File: src/rtl/data_pack_pkg.sv
// Shared constants for the feature-SRAM pack/unpack pair: channel count,
// byte-lane positions inside a 16-bit word, and the packer FSM encoding.
package data_pack_pkg;

    localparam int CHANNEL_OUT = 2;

    // Bit positions of the two bytes inside each 16-bit channel word.
    localparam int FRONT_HI = 15;
    localparam int BACK_HI  = 7;

    typedef enum logic [1:0] {
        ST_IDLE  = 2'd0,
        ST_FRONT = 2'd1,
        ST_BACK  = 2'd2
    } pack_state_e;

    localparam logic [1:0] STATE_IDLE  = 2'd0;
    localparam logic [1:0] STATE_FRONT = 2'd1;
    localparam logic [1:0] STATE_BACK  = 2'd2;

endpackage

File: src/rtl/pack_lane.sv
// One channel of the packer: merges a front byte and a back byte into a
// 16-bit word, optionally forcing the back byte to zero (odd row tail).
module pack_lane
    import data_pack_pkg::*;
(
    input  logic [7:0]  front_byte,
    input  logic [7:0]  back_byte,
    input  logic        zero_back,
    output logic [15:0] word
);

    always_comb begin
        word                = '0;
        word[FRONT_HI -: 8] = front_byte;
        word[BACK_HI  -: 8] = zero_back ? 8'h00 : back_byte;
    end

endmodule

File: src/rtl/data_pack.sv
// Write-side packer: pairs consecutive pixels of a row into one 16-bit-per-
// channel SRAM word and drives the strobe/address of the selected ping-pong SRAM.
module data_pack
    import data_pack_pkg::*;
#(
    parameter int CH     = CHANNEL_OUT,
    parameter int COL_W  = 8,
    parameter int ROW_W  = 8,
    parameter int ADDR_W = 12
) (
    input  logic              clk,
    input  logic              rst_n,
    input  logic              start,
    input  logic              sram_sel,
    input  logic [COL_W-1:0]  row_len,
    input  logic [ROW_W-1:0]  num_rows,
    input  logic              in_valid,
    input  logic [CH*8-1:0]   in_data,
    output logic              in_ready,
    output logic              wen1,
    output logic              wen2,
    output logic [ADDR_W-1:0] waddr,
    output logic [CH*16-1:0]  wdata,
    output logic              busy,
    output logic              done
);

    pack_state_e       state_q, state_d;
    logic              sel_q, sel_d;
    logic [COL_W-1:0]  row_len_q, row_len_d;
    logic [ROW_W-1:0]  num_rows_q, num_rows_d;
    logic [COL_W-1:0]  col_q, col_d;
    logic [ROW_W-1:0]  row_q, row_d;
    logic [ADDR_W-1:0] addr_q, addr_d;
    logic [CH*8-1:0]   front_q, front_d;
    logic              wen1_q, wen1_d;
    logic              wen2_q, wen2_d;
    logic [ADDR_W-1:0] waddr_q, waddr_d;
    logic [CH*16-1:0]  wdata_q, wdata_d;
    logic              busy_q, busy_d;
    logic              done_q, done_d;

    logic              in_front;
    logic              accept;
    logic              start_ok;
    logic              last_pix;
    logic              last_row;
    logic              issue_write;
    logic [CH*16-1:0]  packed_word;

    assign in_ready = (state_q != ST_IDLE);
    assign in_front = (state_q == ST_FRONT);
    assign accept   = in_valid && in_ready;
    assign start_ok = start && (state_q == ST_IDLE) && !busy_q;
    assign last_pix = (col_q + COL_W'(1)) == row_len_q;
    assign last_row = (row_q + ROW_W'(1)) == num_rows_q;

    // In FRONT a write only happens for an odd row's lone pixel, which is
    // taken straight from the input with the back byte zeroed.
    for (genvar i = 0; i < CH; i++) begin : g_lane
        pack_lane u_lane (
            .front_byte (in_front ? in_data[(i+1)*8-1 -: 8] : front_q[(i+1)*8-1 -: 8]),
            .back_byte  (in_data[(i+1)*8-1 -: 8]),
            .zero_back  (in_front),
            .word       (packed_word[(i+1)*16-1 -: 16])
        );
    end

    always_comb begin
        // NOTE: every _d gets a default up front so no path leaves one unassigned and no latch is inferred.
        state_d     = state_q;
        sel_d       = sel_q;
        row_len_d   = row_len_q;
        num_rows_d  = num_rows_q;
        col_d       = col_q;
        row_d       = row_q;
        addr_d      = addr_q;
        front_d     = front_q;
        wen1_d      = 1'b0;
        wen2_d      = 1'b0;
        waddr_d     = waddr_q;
        wdata_d     = wdata_q;
        busy_d      = busy_q;
        done_d      = 1'b0;
        issue_write = 1'b0;

        if (done_q) begin
            busy_d = 1'b0;
        end

        unique case (state_q)
            ST_IDLE: begin
                if (start_ok) begin
                    state_d    = ST_FRONT;
                    sel_d      = sram_sel;
                    row_len_d  = row_len;
                    num_rows_d = num_rows;
                    col_d      = '0;
                    row_d      = '0;
                    addr_d     = '0;
                    busy_d     = 1'b1;
                end
            end
            ST_FRONT: begin
                if (accept) begin
                    front_d = in_data;
                    if (last_pix) begin
                        issue_write = 1'b1;
                    end else begin
                        col_d   = col_q + COL_W'(1);
                        state_d = ST_BACK;
                    end
                end
            end
            ST_BACK: begin
                if (accept) begin
                    issue_write = 1'b1;
                    if (!last_pix) begin
                        col_d   = col_q + COL_W'(1);
                        state_d = ST_FRONT;
                    end
                end
            end
            default: state_d = ST_IDLE;
        endcase

        if (issue_write) begin
            wen1_d  = !sel_q;
            wen2_d  = sel_q;
            waddr_d = addr_q;
            wdata_d = packed_word;
            addr_d  = addr_q + ADDR_W'(1);
            // Rows never share a word: a completed row restarts at the front byte.
            if (last_pix) begin
                col_d = '0;
                if (last_row) begin
                    state_d = ST_IDLE;
                    done_d  = 1'b1;
                end else begin
                    row_d   = row_q + ROW_W'(1);
                    state_d = ST_FRONT;
                end
            end
        end
    end

    // NOTE: non-blocking assignments so every flop samples the pre-edge values of the others.
    always_ff @(posedge clk or negedge rst_n) begin
        if (!rst_n) begin
            state_q    <= ST_IDLE;
            sel_q      <= 1'b0;
            row_len_q  <= '0;
            num_rows_q <= '0;
            col_q      <= '0;
            row_q      <= '0;
            addr_q     <= '0;
            front_q    <= '0;
            wen1_q     <= 1'b0;
            wen2_q     <= 1'b0;
            waddr_q    <= '0;
            wdata_q    <= '0;
            busy_q     <= 1'b0;
            done_q     <= 1'b0;
        end else begin
            state_q    <= state_d;
            sel_q      <= sel_d;
            row_len_q  <= row_len_d;
            num_rows_q <= num_rows_d;
            col_q      <= col_d;
            row_q      <= row_d;
            addr_q     <= addr_d;
            front_q    <= front_d;
            wen1_q     <= wen1_d;
            wen2_q     <= wen2_d;
            waddr_q    <= waddr_d;
            wdata_q    <= wdata_d;
            busy_q     <= busy_d;
            done_q     <= done_d;
        end
    end

    assign wen1  = wen1_q;
    assign wen2  = wen2_q;
    assign waddr = waddr_q;
    assign wdata = wdata_q;
    assign busy  = busy_q;
    assign done  = done_q;

endmodule

File: config.mk
export PLATFORM = ihp-sg13g2
export DESIGN_NAME = data_pack
export DESIGN_NICKNAME = d
export VERILOG_FILES = /design/src/rtl/data_pack_pkg.sv /design/src/rtl/pack_lane.sv /design/src/rtl/data_pack.sv
export SDC_FILE = /design/constraint.sdc
export NUM_CORES = 1
export LEC_CHECK = 0
export ABC_AREA = 1
export BUFFER_PORTS_ARGS = -buffer_cell sg13g2_buf_1
export CORE_UTILIZATION = 45
export CTS_BUF_LIST = sg13g2_buf_4
export DETAILED_ROUTE_END_ITERATION = 8
export GPL_TIMING_DRIVEN = 0
export PLACE_DENSITY = 0.67
export SYNTH_ARGS = -nofsm -noshare
export SYNTH_HDL_FRONTEND = slang
export SYNTH_SLANG_ARGS = --single-unit
File: constraint.sdc
create_clock -name clk -period 2.3 [get_ports clk]
set_clock_uncertainty 0.15 [all_clocks]
set_input_delay 0.46 -clock clk [delete_from_list [all_inputs] [get_ports clk]]
set_output_delay 0.46 -clock clk [all_outputs]
set_load 0.03 [all_outputs]
* Word-level counts from Yosys, hierarchy flattened *
Cells that the tools add are included.
W data, S select, Z words.

operators by class
  bitwise operators = 0
  eq/ne operators = 4
  reduce and logical (&&, ||, !) cells = 13
  $mul = 0
  shifts and indexed selects = 0
  div/mod/pow operators = 0
  add/sub/neg operators = 3
  mux-type cells = 39
  $lt $le $gt $ge = 0

operator list
  kind                     count
  $mux W8                  14
  $mux W12                 3
  $add A8 B1 Y8 const B    2
  $eq A8 B8 Y1             2
  $pmux W8 S2              1
  $mux W2                  7
  $add A12 B1 Y12 const B  1
  $mux W1                  12
  $pmux W2 S3              1
  $reduce_and A2 Y1        3
  $reduce_bool A2 Y1       3
  $logic_and A1 B1 Y1      3
  $eq A2 B1 Y1 const B     1
  $eq A2 B2 Y1 const B     1
  $logic_not A1 Y1         2
  $logic_not A2 Y1         1
  $pmux W1 S2              1
  $reduce_or A2 Y1         1

word-level totals
  bits in latches = 0
  input port bits = 37
  RAM bits = 0
  bits in registers = 111
  output and inout bits = 49
  memories = 0
  bits in read-only memories = 0

* Longest topological paths before layout *
Gate-level depths: netlist of the first run.

  depth in word-level cells = 8
  mapped depth = 20
  depth with buffers taken out = 17

* By module *
Synthesis of the first run repeated with hierarchy kept, for this count alone.

second synthesis, totals
  cells, all modules = 552
  area total of the unflattened synthesis = 9768.7 µm²

by module, submodules not included
  module     instances  area each (µm²)  cells each  sequential area each (µm²)
  data_pack  1          9449.4           504         5437.8
  pack_lane  2          159.7            24          0.0

* Least setup slack after synthesis of the first run *
OpenSTA, ideal clock, no wires.

  path type = register to register
  start point = register col_q[0]
  end point = register addr_q[4]
  path buffers = 4
  cell stages (with the launch flop) = 19
  data required time = 2017 ps
  arrival time = 1462 ps
  slack = 555 ps
  path through = dfrbpq_1 > buf_8 > nand3_1 > nor2_2 > nand2_1 > nand2_1 > nand2_1 > xnor2_1 > nand2_1 > nor2_2 > nand2_2 > inv_4 > nand2_2 > nand2_2 > buf_8 > buf_16 > buf_16 > nand2_2 > o21ai_1

between the ends
  cells in the longest elaborated chain, start to end = 7
  elaborated cells between the ends (all ways) = 9

RTL lines
  item                          line              text
  start, declared               data_pack.sv:32   logic [COL_W-1:0] col_q, col_d;
  start signal, assigned        data_pack.sv:169  col_q <= col_d;
  $add A8 B1 Y8 (*)             data_pack.sv:55   assign last_pix = (col_q + COL_W'(1)) == row_len_q;
  $eq A8 B8 Y1 (*)              data_pack.sv:55
  $mux W1 (*)                   data_pack.sv:107  if (last_pix) begin
  $mux W1 (*)                   data_pack.sv:105  if (accept) begin
  $pmux W1 S2 (*)               data_pack.sv:91   unique case (state_q)
  $reduce_bool A2 Y1 (no line)  n/a
  $reduce_and A2 Y1 (no line)   n/a
  end signal, assigned          data_pack.sv:171  addr_q <= addr_d;
  end, declared                 data_pack.sv:34   logic [ADDR_W-1:0] addr_q, addr_d;

Every way passes the cells marked *; elsewhere a longest branch is shown, timed or not.
A chain may end at the register's enable or synchronous reset.

* Worst setup path after layout of the first run *
  start point = register col_q[2]
  end point = register wdata_q[5] (netlist: wdata[5])

between the ends
  cells in the longest elaborated chain, start to end = 5

RTL lines
  item                  line              text
  $add A8 B1 Y8         data_pack.sv:55
  $eq A8 B8 Y1          data_pack.sv:55
  $mux W1               data_pack.sv:107
  $mux W1               data_pack.sv:105
  $pmux W1 S2           data_pack.sv:91
  end signal, assigned  data_pack.sv:176  wdata_q <= wdata_d;
  end, declared         data_pack.sv:39   logic [CH*16-1:0] wdata_q, wdata_d;

Every way passes these cells.

==> results.txt, run 1 <==
Outcome - finished, violations left
Failing checks - max-fanout violations
WL per Instance - 25.3 µm
Hold_ws - 114 ps
RSZ-0062 raised after global routing - false
R2r setup slk - 180 ps
Flops & latches, synth - 111
Post-Place Worst Slack - -198 ps
Fin Setup TNS - 0 ps
Die area - 33200 µm²
ANT cells - 0
WP data required - 2320 ps
Mean Syn Cell Area - 16.7 µm²
Tap cells - 0
Initial Util - 0.462
Relative slew slack - 0.859
Vias in the first global route - 4663
CP Capture Type - flop
Area grow syn2layout - 12.6%
Pin count of the biggest net entering global routing - 17
Warnings from Yosys - 1
Initial drt markers - 147
Maximum vdd drop - 8.09 mV
CTS sink cnt - 111
Cells after Synth - 584
Total power draw - 6.82 mW
Hold path cells - 1
Fin crit share - 0.921
Initial antenna violation count - 0
Std cell rows - 38
FF-to-FF Start - col_q[2]$_DFF_PN0_
RD Place Congestion - 0.489
Period minus WS final - 2120 ps
Final Max Tran Viols - 0
Number of vias per cell - 5.92
Post-layout nets - 771
Critical Path Source Type - flop
Fin. Hold Viols - 0
FF+latch area - 5440 µm²
Post-synthesis sequential area ratio - 0.558
Worst-margin pin slew - 354 ps
CTS H-tree lvls - 4
Syn Std Cell Area - 9750 µm²
Worst-Skew Late Latency - 300 ps
CP arrival - 2140 ps
Remaining DRCs - 0
Library cells used by synthesis - 25
Filler cells - 1205
# IOs - 86
# port buffers - 84
Critical path type - reg -> reg
Core area - 21100 µm²
Routed via count - 4337
Clock transition at path regs - 50 ps
WL final - 18.6 mm
Multi-input gate area - 3460 µm²
Reg2Reg Depth - 17
Critical hold path startpoint - sel_q$_DFFE_PN0P_
CTS Buf Count - 17
Leakage power - 685 nW
Die height - 182 µm
Reg2reg end - wdata[5]$_DFFE_PN0P_
Root Driver - buf_4
Die X - 182 µm
Maxcap violations - 0
PwrDens - 621 nW/µm²
Hpwl dp - 14.7 mm
First-pass GRT wire length - 30.5 mm
Setup WS post-layout - 183 ps
Global Route Usage Sum - 0.0787
First-pass DRT Iterations - 4
Min-delay worst type - reg -> reg
Max Buffers Root-to-Sink - 2
Largest fanout on the critical path - 8
Routed Antenna Nets - 0
Hold path endpoint - wen1$_DFF_PN0_
Max-fanout violation count - 1
Final Util - 0.520
Post-Syn Nets - 621
FMAX - 0.472 GHz
CTS tree - built
Setup violators final - 0
GRT overflow - 0
Share of layout cells above drive strength 1 - 0.0805
[cells in the mapped netlist]
| cell | number | area (µm²) |
|---|---|---|
| a21oi_1 | 42 | 381 |
| a22oi_1 | 1 | 10.8 |
| buf_1 | 14 | 102 |
| buf_16 | 2 | 90.7 |
| buf_2 | 2 | 18.1 |
| buf_4 | 1 | 14.5 |
| buf_8 | 10 | 236 |
| dfrbpq_1 | 111 | 5440 |
| inv_1 | 68 | 370 |
| inv_4 | 2 | 21.8 |
| mux2_1 | 13 | 236 |
| nand2_1 | 93 | 675 |
| nand2_2 | 14 | 152 |
| nand2b_1 | 7 | 63.5 |
| nand3_1 | 42 | 381 |
| nand3b_1 | 1 | 12.7 |
| nand4_1 | 8 | 87.1 |
| nor2_1 | 47 | 341 |
| nor2_2 | 2 | 21.8 |
| nor2b_1 | 5 | 45.4 |
| nor2b_2 | 1 | 12.7 |
| nor3_1 | 2 | 18.1 |
| o21ai_1 | 69 | 626 |
| xnor2_1 | 20 | 290 |
| xor2_1 | 7 | 102 |
[cell type report]
| class | instances | area share |
|---|---|---|
| multi-input cells | 374 | 0.315 |
| inverters | 70 | 0.0357 |
| plain buffers | 29 | 0.0420 |
| clock buffers | 17 | 0.0225 |
| flip-flops and latches | 111 | 0.495 |
| repair buffers | 131 | 0.0888 |
| clock inverters | 1 | 0.000496 |
[placed cells by master, fill, tap and decap left out, drive strengths merged]
| cell | count |
|---|---|
| buf | 177 |
| dfrbpq | 111 |
| nand2 | 107 |
| inv | 71 |
| o21ai | 69 |
| nor2 | 49 |
| nand3 | 42 |
| a21oi | 42 |
| xnor2 | 20 |
| mux2 | 13 |
| nand4 | 8 |
| nand2b | 7 |
| xor2 | 7 |
| nor2b | 6 |
| nor3 | 2 |
| nand3b | 1 |
| a22oi | 1 |
[registers in the layout (all words and copies together) (netlist names)]
register    flops
busy            1
row_q           8
front_q        16
addr_q         12
row_len_q       8
wen1            1
done            1
waddr          12
state_q         2
wen2            1
wdata          32
num_rows_q      8
col_q           8
sel_q           1
[worst max path at each step]
stage	slack [ps]	start	end
after global routing	20	col_q[0]$_DFF_PN0_	wdata[5]$_DFFE_PN0P_
after floorplan	560	col_q[0]$_DFF_PN0_	addr_q[4]$_DFFE_PN0P_
after detailed placement	-200	col_q[0]$_DFF_PN0_	wdata[14]$_DFFE_PN0P_
after CTS	10	col_q[0]$_DFF_PN0_	wdata[13]$_DFFE_PN0P_
final	180	col_q[2]$_DFF_PN0_	wdata[5]$_DFFE_PN0P_
after global placement	-1190	rst_n	wdata[20]$_DFFE_PN0P_
[critical path, stage by stage, from the launching register on]
cell and delay, ps:
dfrbpq_1 250, nand3_1 160, nor2_2 130, nand3_1 130
nand2_1 90, xnor2_1 100, nand2_1 100, nor2_2 70
nand2_2 90, inv_4 40, nand2_2 50, nand2_2 40
buf_8 90, buf_16 80, buf_4 130, buf_8 90
buf_2 120, o21ai_1 80
[report_power, final]
part,total [mW],internal [mW],switching [mW]
Clock,0.670,0.272,0.397
Combinational,2.15,0.802,1.35
Sequential,4.00,3.71,0.285
[kinds of logic (layout without fill, tap and decap cells)]
group	count (synthesis)	count (layout)	share of synthesized area
compound gates	112	112	0.104
buf+inv	99	248	0.0875
mux	13	13	0.0242
flops	111	111	0.558
simple gates	222	222	0.186
xor+xnor	27	27	0.0402
[metal layers]
layer | routed length, µm | vias up | track usage
Metal2 | 9800 | 1993 | 0.196
Metal3 | 8280 | 69 | 0.126
Metal5 | 17 | - | 0
Metal1 | - | 2273 | -
Metal4 | 457 | 2 | 0
[stage by stage]
step | cells | area (µm²)
final | 733 | 11000
after detailed placement | 710 | 10700
after global placement | 668 | 10400
after floorplan | 584 | 9750
after global routing | 733 | 11000
after CTS | 729 | 10900
[repair_timing]
action	in CTS	in global routing
endpoints found under the hold margin	0	0
resized for setup	2	7
pin swaps	0	2
setup buffers	1	4
hold buffers	0	0
endpoints found under the setup margin	24	36
No activity file was read; power rests on OpenSTA's default activity.
==> run 2, diff against run 1 <==
Settings changed: BUFFER_PORTS_ARGS -buffer_cell sg13g2_buf_1 to -buffer_cell sg13g2_buf_2.
==> run 2 against run 1 <==
Against the previous run:
- the run still ends with max-fanout violations unresolved
- clock power decreased by 0.7%
- via count rose by 0.88%
- global-route usage is 0.15 points lower
- non-clock buffer count fell by 1
- die area unchanged
- fmax shrank 1.2%
- sequential cell count unchanged
- register-to-register slack got worse by 30 ps
- sequential power about the same
- final area increased by 1.6%
==> results.txt, run 2 (same netlist as run 1, synthesis figures left out) <==
Outcome - finished, violations left
Failing checks - max-fanout violations
Max reg flops - 32
Routed Antenna Nets - 0
Placed cell areas - 10800 µm²
Area grow syn2layout - 14.4%
Post-layout nets - 770
Maximum vdd drop - 6.46 mV
Clock transition at path regs - 50 ps
Setup violators final - 0
Critical Path Source Type - flop
Period minus WS final - 2140 ps
Die height - 182 µm
Global Route Usage Sum - 0.0772
Leakage power - 686 nW
Relative slew slack - 0.860
# hold bufs at CTS - 0
CTS Buf Count - 17
Worst-Skew Late Latency - 300 ps
Most frequent cells in the layout - dfrbpq_1, nand2_1, buf_2, inv_1, o21ai_1
Maxcap violations - 0
Fin area - 11100 µm²
Largest fanout on the critical path - 8
Fin crit share - 0.932
Remaining DRCs - 0
Hold_ws - 120 ps
Commonest non-fill, non-tap cell in the layout - dfrbpq_1
Die X - 182 µm
FMAX - 0.466 GHz
Final Max Tran Viols - 0
# port buffers - 84
Initial drt markers - 209
Initial antenna violation count - 0
Max Buffers Root-to-Sink - 2
Routed via count - 4375
Number of vias per cell - 5.98
CTS sink cnt - 111
Tap cells - 0
Worst-margin pin slew - 352 ps
RSZ-0062 raised after global routing - false
WP data required - 2330 ps
CP Capture Type - flop
Non-filler instance count after layout - 732
Core area - 21100 µm²
First-pass DRT Iterations - 4
Fin. Hold Viols - 0
CP arrival - 2180 ps
PwrDens - 620 nW/µm²
RD Place Congestion - 0.490
GRT overflow - 0
Max-fanout violation count - 1
Pin count of the biggest net entering global routing - 17
CTS tree - built
Hpwl dp - 14.6 mm
Std cell rows - 38
Vias in the first global route - 4495
CTS H-tree lvls - 4
Root Driver - buf_4
First-pass GRT wire length - 29.4 mm
Dpl cells - 710
ANT cells - 0
Critical path type - reg -> reg
WL final - 18.6 mm
Min-delay worst type - reg -> reg
Die area - 33200 µm²
Initial Util - 0.462
# IOs - 86
WL per Instance - 25.5 µm
Share of layout cells above drive strength 1 - 0.199
Filler cells - 1180
run 2: cell types whose count changed in the layout (fill, tap and decap cells not counted):
cell     previous run  this run
nand2_1            92        90
buf_2               7        89
buf_1             138        52
buf_4              20        23
nand2_2            15        17
run 2: critical path, stage by stage, from the launching register on:
cell      delay [ps]
dfrbpq_1         200
buf_8             80
nand3_1          160
nor2_2           150
nand4_1          140
buf_2            110
inv_1             40
nand2_2           50
nand2_2           40
nand2_2           40
nand2_1           50
nand2_2           90
inv_4             40
nand2_2           50
nand2_2           40
buf_8             90
buf_16            80
buf_4            130
buf_8            100
buf_4            110
o21ai_1           70
run 2: metrics by stage:
step | utilization | setup WS (ps) | TNS [ps] | power [mW]
after global routing | 0.528 | 0.555 | 0 | 7.28
after floorplan | - | 555 | 0 | 5.50
after CTS | 0.525 | 30.6 | 0 | 6.95
after global placement | 0.498 | 69.3 | 0 | 6.17
final | 0.528 | 156 | 0 | 6.91
after detailed placement | 0.513 | -208 | -4540 | 6.28
run 2: final timing paths:
path / from / end / slack [ps] / cells past startpoint
max reg2reg: col_q[0]$_DFF_PN0_ / wdata[22]$_DFFE_PN0P_ / 160 / 20
min reg2reg: done$_DFF_PN0_ / busy$_DFF_PN0_ / 120 / 1
max in group asynchronous: rst_n / wdata[13]$_DFFE_PN0P_ / 920 / 5
min in group asynchronous: rst_n / col_q[4]$_DFF_PN0_ / 480 / 2
max: col_q[0]$_DFF_PN0_ / wdata[22]$_DFFE_PN0P_ / 160 / 20
min: done$_DFF_PN0_ / busy$_DFF_PN0_ / 120 / 1
run 2: what timing repair did:
item / 4_1_cts / 5_1_grt
setup endpoints to repair: 26 / 60
pin swaps: 0 / 3
gates resized for setup: 5 / 10
setup buffers: 0 / 4
run 2: routing by layer:
| metal | up-vias | track usage | wire, µm |
|---|---|---|---|
| Metal5 | - | 0 | 0 |
| Metal4 | 0 | 0.000810 | 453 |
| Metal3 | 75 | 0.121 | 8210 |
| Metal2 | 2036 | 0.195 | 9980 |
| Metal1 | 2264 | - | - |
run 2: area by class of cell:
type / count / area [µm²] / area share
buffer: 29 / 461 / 0.0413
inverter: 70 / 392 / 0.0352
sequential: 111 / 5440 / 0.488
multi-input combinational: 374 / 3470 / 0.311
timing repair buffer: 130 / 1140 / 0.102
clock buffer: 17 / 247 / 0.0221
clock inverter: 1 / 5.44 / 0.000488
run 2: power by group:
group          total [mW]  switching (mW)  internal (mW)
clock network       0.665           0.392          0.272
registers            4.01           0.294           3.71
logic                2.24            1.35          0.895
==> run 3, diff against run 2 <==
Settings changed: CELL_PAD_IN_SITES_DETAIL_PLACEMENT from default to 2, CELL_PAD_IN_SITES_GLOBAL_PLACEMENT from default to 2, CORE_UTILIZATION 45 to 39, PLACE_DENSITY 0.67 to 0.84.
==> run 3 against run 2 <==
Against the previous run:
- the flow still finishes with violations (max-fanout violations)
- routed wire length rose by 20%
- sequential cell count unchanged
- fmax increased by 0.17%
- sequential share of layout area is 0.095 points lower
- die area is 12% higher
- via count is 1.0% higher
- critical path depth is 2 lower
- final area increased by 0.19%
- clock-buffer cell count unchanged
- critical endpoint is now waddr[10]$_DFFE_PN0P_
==> results.txt, run 3 (same netlist as run 1, synthesis figures left out) <==
Post-Place Worst Slack - -378 ps
Fin Setup TNS - 0 ps
Tap cells - 0
Setup violators final - 0
Max-fanout violation count - 1
Area grow syn2layout - 14.6%
Crit-path cells - buf_8 > nand3_1 > nor2_2 > nand3_1 > buf_1 > nand2_2 > xnor2_1 > nand2_2 > nor2_2 > nand2_2 > inv_4 > nand2_2 > nand2_2 > buf_8 > buf_8 > buf_1 > nand2_1 > o21ai_1
Fin area - 11200 µm²
RD Place Congestion - 0.470
Metal2 Use GR - 0.218
Root Driver - buf_4
Die area - 37300 µm²
Crit-path most repeated cell - nand2_2
Crit path buffers/inverters - 6
WP data required - 2330 ps
Initial Util - 0.399
Die X - 193 µm
Clock transition at path regs - 50 ps
GRT overflow - 0
Worst-Skew Late Latency - 310 ps
Global Route Usage Sum - 0.0830
Routed via count - 4420
Pin count of the biggest net entering global routing - 17
Top Family by Delay on Critical Path - simple AND/OR/NAND/NOR gates
Fin crit share - 0.931
Fin. Hold Viols - 0
Placed cell areas - 10800 µm²
Initial drt markers - 194
R2r setup slk - 160 ps
Min-delay worst type - reg -> reg
Post-layout nets - 773
Hold path endpoint - wen1$_DFF_PN0_
Period minus WS final - 2140 ps
Critical hold path startpoint - sel_q$_DFFE_PN0P_
Remaining DRCs - 0
Critical Path Source Type - flop
CTS tree - built
First-pass GRT wire length - 35.0 mm
Maxcap violations - 0
Number of vias per cell - 6.01
CTS Buf Count - 17
FF-to-FF Start - col_q[0]$_DFF_PN0_
Slowest-stage cell, CP - dfrbpq_1
Outcome - finished, violations left
WP depth - 18
Reg2reg end - waddr[10]$_DFFE_PN0P_
# IOs - 86
Worst-margin pin slew - 344 ps
Hpwl dp - 17.8 mm
Hold_ws - 110 ps
Leakage power - 858 nW
Most used routing layer - Metal2
Most frequent cells in the layout - dfrbpq_1, buf_2, nand2_1, inv_1, o21ai_1
Vias in the first global route - 4948
Max Buffers Root-to-Sink - 2
Die height - 193 µm
Failing checks - max-fanout violations
CTS H-tree lvls - 4
PwrDens - 629 nW/µm²
Initial antenna violation count - 0
CP arrival - 2170 ps
Reg2Reg Depth - 18
CP max stage delay - 200 ps
Maximum vdd drop - 14.6 mV
WL per Instance - 30.4 µm
Max reg flops - 32
Routed Antenna Nets - 0
ANT cells - 0
# port buffers - 84
First-pass DRT Iterations - 4
Relative slew slack - 0.863
Commonest non-fill, non-tap cell in the layout - dfrbpq_1
WL final - 22.3 mm
Grt Metal4 use - 0
Metal3 usage - 0.123
CTS sink cnt - 111
# hold bufs at CTS - 0
Final Max Tran Viols - 0
Core area - 24400 µm²
Share of layout cells above drive strength 1 - 0.200
Hold path cells - 1
Critical path type - reg -> reg
Largest fanout on the critical path - 8
Std cell rows - 41
FMAX - 0.467 GHz
CP Capture Type - flop
Setup WS post-layout - 160 ps
[run 3: how the worst max path moves through the flow]
stage	startpoint	end	slack (ps)
after floorplan	col_q[0]$_DFF_PN0_	addr_q[4]$_DFFE_PN0P_	560
after global placement	rst_n	wdata[18]$_DFFE_PN0P_	40
after detailed placement	col_q[0]$_DFF_PN0_	wdata[7]$_DFFE_PN0P_	-380
after CTS	col_q[0]$_DFF_PN0_	row_q[4]$_DFF_PN0_	1
after global routing	col_q[0]$_DFF_PN0_	row_q[4]$_DFF_PN0_	-30
final	col_q[0]$_DFF_PN0_	waddr[10]$_DFFE_PN0P_	160
[run 3: final cells by class]
type                            count  area (µm²)
Buffer                             29         461
Inverter                           70         392
Clock inverter                      1        5.44
Fill cell                        1637       13200
Timing Repair Buffer              133        1160
Multi-Input combinational cell    374        3470
Clock buffer                       17         247
Sequential cell                   111        5440
[run 3: what timing repair did]
action                                  in CTS  in global routing
resized for setup                            6                 10
setup buffers                                2                  4
pin swaps                                    1                  2
gates cloned                                 0                  0
endpoints found under the setup margin      51                 48
[run 3: layer usage]
layer	wire length [µm]	share of wire
Metal5	0	0
Metal4	261	0.012
Metal3	9210	0.41
Metal2	12900	0.58
[run 3: report_power, final]
group / switching [mW] / internal (mW)
logic: 1.42 / 0.896
registers: 0.315 / 3.71
clock network: 0.412 / 0.272
[run 3: stage by stage]
stage,util,std cells,power (mW)
final,0.458,735,7.03
after detailed placement,0.443,711,6.39
after floorplan,-,584,5.50
after global routing,0.458,735,7.44
after CTS,0.455,731,7.08
after global placement,0.431,668,6.20
